$ cat config.mk
export PLATFORM = asap7
export DESIGN_NAME = operand_mux_pipe
export DESIGN_NICKNAME = d
export VERILOG_FILES = /design/src/rtl/operand_mux_pipe.sv
export SDC_FILE = /design/constraint.sdc
export NUM_CORES = 1
export LEC_CHECK = 0
export BUFFER_PORTS_ARGS = -buffer_cell BUFx2_ASAP7_75t_R
export CAP_MARGIN = 5
export CORE_MARGIN = 2
export CORE_UTILIZATION = 41
export CORNER = TC
export DETAILED_ROUTE_END_ITERATION = 10
export PLACE_DENSITY = 0.64
export SETUP_SLACK_MARGIN = 5.0
export SYNTH_ARGS = -nofsm -noshare
export SYNTH_HDL_FRONTEND = slang
export SYNTH_SLANG_ARGS = --single-unit
$ cat constraint.sdc
# times in ps, capacitances in fF
create_clock -name clk -period 284 [get_ports clk]
set_input_delay 28.4 -clock clk [delete_from_list [all_inputs] [get_ports clk]]
set_output_delay 28.4 -clock clk [all_outputs]
set_load 2 [all_outputs]
$ cat src/rtl/operand_mux_pipe.sv
// operand_mux_pipe
//   NUM_IN:1 operand selector feeding a two-entry skid buffer with a
//   valid/ready handshake and flush. Sits between source selection
//   (register file, EX/MEM and MEM/WB forwards, immediate) and the
//   consuming pipeline stage.
//
// Parameters
//   WIDTH   data width per input channel
//   NUM_IN  number of input channels (2..16)
//   SEL_W   select width, derived from NUM_IN (do not override)
//
// Ports
//   clk, rst             rising-edge clock, synchronous active-high reset
//   in_bus               packed channels, channel k = in_bus[k*WIDTH +: WIDTH]
//   sel                  channel select, sampled on accept
//   in_valid / in_ready  upstream handshake (in_ready registered)
//   flush                drop all held entries and any same-cycle transfer
//   out_data / out_sel   head-of-buffer data and the sel it was captured with
//   out_valid/out_ready  downstream handshake
//   occupancy            held entries (0, 1, 2)
//   sel_err              sticky out-of-range select flag
//
// Build option
//   OPERAND_MUX_SEL_CHECK_EN  when defined, sel_err latches on an accepted
//                             sel >= NUM_IN; otherwise sel_err is tied to 0.

module operand_mux_pipe #(
  parameter int unsigned WIDTH  = 32,
  parameter int unsigned NUM_IN = 4,
  parameter int unsigned SEL_W  = $clog2(NUM_IN)
) (
  input  logic                    clk,
  input  logic                    rst,
  input  logic [NUM_IN*WIDTH-1:0] in_bus,
  input  logic [SEL_W-1:0]        sel,
  input  logic                    in_valid,
  output logic                    in_ready,
  input  logic                    flush,
  output logic [WIDTH-1:0]        out_data,
  output logic [SEL_W-1:0]        out_sel,
  output logic                    out_valid,
  input  logic                    out_ready,
  output logic [1:0]              occupancy,
  output logic                    sel_err
);

  // State encoding equals the occupancy count.
  localparam logic [1:0] ST_EMPTY = 2'd0;
  localparam logic [1:0] ST_ONE   = 2'd1;
  localparam logic [1:0] ST_FULL  = 2'd2;

  logic [1:0]       state_q, state_d;
  logic [WIDTH-1:0] main_data_q, main_data_d;
  logic [SEL_W-1:0] main_sel_q, main_sel_d;
  logic [WIDTH-1:0] skid_data_q, skid_data_d;
  logic [SEL_W-1:0] skid_sel_q, skid_sel_d;
  logic             in_ready_q, in_ready_d;
  logic             out_valid_q, out_valid_d;

  logic [WIDTH-1:0] sel_data_c;
  logic             accept_c;
  logic             consume_c;

  // Channel mux; any select that matches no channel falls back to channel 0.
  always_comb begin
    sel_data_c = in_bus[WIDTH-1:0];
    for (int k = 1; k < int'(NUM_IN); k++) begin
      if (sel == SEL_W'(k)) sel_data_c = in_bus[k*WIDTH +: WIDTH];
    end
  end

  // Handshakes are suppressed while flushing.
  assign accept_c  = in_valid && in_ready_q && !flush;
  assign consume_c = out_valid_q && out_ready && !flush;

  // Buffer next-state: main entry drives the outputs, skid holds the second.
  always_comb begin
    state_d     = state_q;
    main_data_d = main_data_q;
    main_sel_d  = main_sel_q;
    skid_data_d = skid_data_q;
    skid_sel_d  = skid_sel_q;
    case (state_q)
      ST_EMPTY: begin
        if (accept_c) begin
          main_data_d = sel_data_c;
          main_sel_d  = sel;
          state_d     = ST_ONE;
        end
      end
      ST_ONE: begin
        if (accept_c && consume_c) begin
          main_data_d = sel_data_c;
          main_sel_d  = sel;
        end else if (accept_c) begin
          skid_data_d = sel_data_c;
          skid_sel_d  = sel;
          state_d     = ST_FULL;
        end else if (consume_c) begin
          state_d = ST_EMPTY;
        end
      end
      ST_FULL: begin
        if (consume_c) begin
          main_data_d = skid_data_q;
          main_sel_d  = skid_sel_q;
          state_d     = ST_ONE;
        end
      end
      default: state_d = ST_EMPTY;
    endcase
    // Flush only invalidates entries; data/sel registers keep their contents.
    if (flush) state_d = ST_EMPTY;
    in_ready_d  = (state_d != ST_FULL);
    out_valid_d = (state_d != ST_EMPTY);
  end

  always_ff @(posedge clk) begin
    if (rst) begin
      state_q     <= ST_EMPTY;
      main_data_q <= '0;
      main_sel_q  <= '0;
      skid_data_q <= '0;
      skid_sel_q  <= '0;
      in_ready_q  <= 1'b1;
      out_valid_q <= 1'b0;
    end else begin
      state_q     <= state_d;
      main_data_q <= main_data_d;
      main_sel_q  <= main_sel_d;
      skid_data_q <= skid_data_d;
      skid_sel_q  <= skid_sel_d;
      in_ready_q  <= in_ready_d;
      out_valid_q <= out_valid_d;
    end
  end

`ifdef OPERAND_MUX_SEL_CHECK_EN
  logic sel_oor_c;
  logic sel_err_q, sel_err_d;

  // Out-of-range when the select matches no implemented channel.
  always_comb begin
    sel_oor_c = 1'b1;
    for (int k = 0; k < int'(NUM_IN); k++) begin
      if (sel == SEL_W'(k)) sel_oor_c = 1'b0;
    end
    sel_err_d = sel_err_q || (accept_c && sel_oor_c);
  end

  always_ff @(posedge clk) begin
    if (rst) sel_err_q <= 1'b0;
    else     sel_err_q <= sel_err_d;
  end

  assign sel_err = sel_err_q;
`else
  assign sel_err = 1'b0;
`endif

  assign in_ready  = in_ready_q;
  assign out_valid = out_valid_q;
  assign out_data  = main_data_q;
  assign out_sel   = main_sel_q;
  assign occupancy = state_q;

endmodule
# == Word level (Yosys, flattened, before mapping) ==
# Cells that the tools add are included.
# word_totals
reg_bits,72
latchBits,0
mem_bits_rw,0
romBits,0
in_bits,135
wordCells,46
mem_count,0
# op_classes
add_sub_neg,0
n_mul,0
div,0
n_lt_le_gt_ge,0
eq_ne,9
shifts,0
mux,18
bitwise_logic,1
reduce_logical,11
# op_table
op,n
$mux W32,6
$pmux W32 S3,1
$mux W2,9
$pmux W2 S3,2
$ne A2 B2 Y1 const B,4
$eq A2 B2 Y1 const B,3
$logic_and A1 B1 Y1,5
$eq A2 B1 Y1 const B,2
$reduce_and A4 Y1,1
$reduce_and A3 Y1,1
$reduce_bool A3 Y1,1
$logic_not A2 Y1,1
$reduce_bool A2 Y1,1
$logic_not A1 Y1,1
$not A1 Y1,1

# == Logic depth before layout (Yosys ltp) ==
# depth
depth_word,8
ltp_mapped,8
ltp_nobuf,5

# == Worst setup path before layout ==
# No wires, ideal clock.
# synth_path
kind,register to register
startpoint,reg state_q[1] (netlist: occupancy[1])
endpoint,reg skid_sel_q[1]
setup_ps,20.2
arrival_time_ps,233.9
required_time_ps,263.8
slack_ps,29.9
path_stages_with_launch,7
path_buffers,1
period_less_slack_ps,254.1
path_cell_list,DFFHQNx1 INVx3 OR4x1 OR3x1 BUFx6f NAND2x1 OA211x2
# synth_via
elab_chain_len,2
# synth_rtl
element,line,source
start: declaration,52,"logic [1:0] state_q, state_d;"
start signal: assignment,128,state_q <= state_d;
$eq A2 B1 Y1,83,case (state_q)
$reduce_and A3 Y1 (no line),--,
end signal: assignment,132,skid_sel_q <= skid_sel_d;
end: declaration,56,"logic [SEL_W-1:0] skid_sel_q, skid_sel_d;"
# Every way passes these cells.
# A chain may end at the register's enable or synchronous reset.

# == Worst setup path after layout ==
# layout_path
startpoint,reg state_q[1] (netlist: occupancy[1])
endpoint,reg skid_data_q[2]
# layout_via
elab_chain_len,2
# layout_rtl
element,line,source
$eq A2 B1 Y1,83,
$reduce_and A3 Y1 (no line),--,
end signal: assignment,131,skid_data_q <= skid_data_d;
end: declaration,55,"logic [WIDTH-1:0] skid_data_q, skid_data_d;"
# Every way passes these cells.

==> results by group <==
Clocking
  • Clk buf depth: 2
  • Inserted Clock Buffers: 9
  • Root Buffer: BUFx4
  • Post-cts resize count: 0
  • CTS tree: built
  • # clock sinks: 72
  • Post-CTS setup buffers: 0
  • H-tree lvl count: 3
  • CTS Hold Buffers Added: 0
  • Worst-Skew Late Latency: 64 ps
  • Clock Pin Slew Worst Setup and Hold Paths: 22 ps

STA
  • Fmax: 3680 MHz
  • Fin. Hold Viols: 0
  • Clock Skew: 3.44 ps
  • Total negative slack: 0 ps
  • Max-Slew Margin vs Limit: 59.1%
  • Period utilization: 95.6%
  • Final Setup Violations: 0
  • Min Tclk post-route: 271 ps
  • Max-slew violation count: 0
  • Tightest Pin Transition: 131 ps
  • RSZ-0062 raised after global routing: no

Route
  • Drt pass-1 iters: 4
  • DR iter-0 viols: 73
  • M3 wire len: 947 um
  • Wire per inst: 2.51 um
  • DR WL M4: 235 um
  • Remaining DRCs: 0
  • Antenna Nets Post-Route: 0
  • Vias per inst: 7.19
  • Vias: 5823
  • WL final: 2.04 mm
  • WL M2: 755 um

Finish
  • Commonest non-fill, non-tap cells in the layout: BUFx2 (171), DFFHQNx1 (72), AO21x1 (69)
  • Nets: 844
  • Layout cell share with drive strength beyond 1: 50.0%
  • Commonest non-fill, non-tap cell in the layout: BUFx2
  • Antenna Cells: 0
  • Final core occ: 50.7%
  • Layout area overhead: 21.1%
  • Fillcell total: 931

Power and ir drop
  • VDD IR max: 2.53 mV
  • P_leak: 71.5 nW
  • Power per standard cell area: 8930 nW/um^2

Global route
  • First-pass GRT wire length: 3.13 mm
  • Largest net degree at the start of global routing: 66
  • Vias in the first global route: 5622
  • GRT Util Overall: 8.18%
  • Grt ovf: 0

Worst setup path
  • Required time of the critical path: 332 ps
  • Critical path arrival: 320 ps
  • Critical path peak fanout: 11
  • Worst setup SP type: register
  • CP delay by family, top: simple AND/OR/NAND/NOR gates
  • Max stage delay on crit path: 63 ps
  • Critical path type: register to register
  • WP buf/inv: 2
  • Critical path cell sequence: INVx3 > OR4x1 > OR3x1 > BUFx3 > AOI211x1
  • Slowest-stage cell, CP: DFFHQNx1
  • Critical Path End Type: register

Logic synthesis
  • Largest area contributor in the netlist: DFFHQNx1
  • Sequential-to-total area share from yosys stat: 29.5%
  • Synth Cell Area: 71.2 um^2
  • Synth warn: 1
  • Post-synthesis cell type count: 26
  • Syn_area_per_cell: 0.128 um^2
  • FF+latch count, synth: 72
  • Synth top area cells: DFFHQNx1 (30%), AOI211x1 (15%), AO21x1 (8.5%)
  • Post-synth net total: 692
  • Synth Instances: 557
  • Synth top area share: 29.5%

Outcome
  • Status: finished clean

Flow run
  • Max Cap Viol: 0

Floorplan
  • Die Width: 17.2 um
  • Core area: 170 um^2
  • Chip height: 17.2 um
  • Starting Density: 41.8%
  • IO Pins: 174
  • Row cnt: 48
  • Area of the die: 295 um^2

Placed design
  • Hpwl dp: 1.53 mm
  • Port buffer count: 172
  • GPL Wtd Cong: 0.543

Hold path
  • HP Class: primary input to register
## report_power, final
part | leakage, nW | internal, mW | switching, mW | total [mW]
Clock | 2.24 | 0.104 | 0.112 | 0.216
Combinational | 53.3 | 0.106 | 0.112 | 0.219
Sequential | 16.0 | 0.323 | 0.0118 | 0.335
## state kept, by name (all words and copies together) (netlist names)
register,flops
out_data,32
skid_sel_q,2
out_valid,1
occupancy,2
in_ready,1
out_sel,2
skid_data_q,32
## path summary, 6_finish.rpt
check                  start              end  slack, ps  cells past startpoint
min reg2reg  skid_data_q[15]  skid_data_q[15]         57                      1
max             occupancy[1]   skid_data_q[2]         13                      5
min                    flush     occupancy[1]          4                      3
max reg2reg     occupancy[1]   skid_data_q[2]         13                      5
## synth_stat cells
master	n
AND2x2	68
AND3x1	2
AO211x2	1
AO21x1	69
AOI211x1	63
AOI21x1	2
AOI22x1	32
BUFx12f	2
BUFx2	38
BUFx3	10
BUFx4f	1
BUFx6f	4
DFFHQNx1	72
INVx1	41
INVx3	3
NAND2x1	7
NOR2x1	61
NOR3x1	1
OA211x2	36
OA21x2	32
OA31x2	2
OR3x1	5
OR4x1	2
OR4x2	1
TIELOx1	1
XNOR2x2	1
## kinds of logic after synthesis
kind of cell | count (synthesis) | synth area share (%)
DFF | 72 | 29.5
buffers and inverters | 99 | 9.67
and+or+nand+nor | 147 | 18.3
AOI/OAI and AO/OA | 237 | 42.3
xor gates and xnor gates | 1 | 0.225
other | 1 | 0.0615
## metal layers
layer  global-route usage, %  vias up
M7                         0        -
M6                         0        0
M5                      2.47        2
M4                      4.36      107
M3                      16.0      370
M2                      17.1     3082
M1                         -     2262
## metrics by stage
stage / cell area [um^2] / instances / hold WS, ps / setup WS, ps / total power, mW
final: 86.2 / 810 / 4.14 / 12.6 / 0.770
after global routing: 86.2 / 810 / 1.62 / 5.67 / 0.793
after CTS: 86.2 / 810 / 3.16 / 15.0 / 0.773
after detailed placement: 84.3 / 794 / 56.9 / 21.3 / 0.566
after global placement: 84.3 / 794 / 57.0 / 23.2 / 0.565
after floorplan: 71.2 / 557 / 55.4 / 29.9 / 0.504
## layout make-up
cell class / count / area [um^2] / area share, %
Clock inverter: 3 / 0.248 / 0.288
Sequential cell: 72 / 21.0 / 24.4
Clock buffer: 13 / 1.56 / 1.81
Tap cell: 96 / 2.80 / 3.25
Inverter: 44 / 2.03 / 2.35
Multi-Input combinational cell: 385 / 43.2 / 50.2
Tie cell: 1 / 0.0437 / 0.0508
Timing Repair Buffer: 196 / 15.2 / 17.7
## worst reg2reg max path: stages (launching register included)
cell and delay [ps]:
DFFHQNx1 63, INVx3 18, OR4x1 43, OR3x1 61
BUFx3 49, AOI211x1 23
Note: power is estimated with default switching activity, not from simulation.
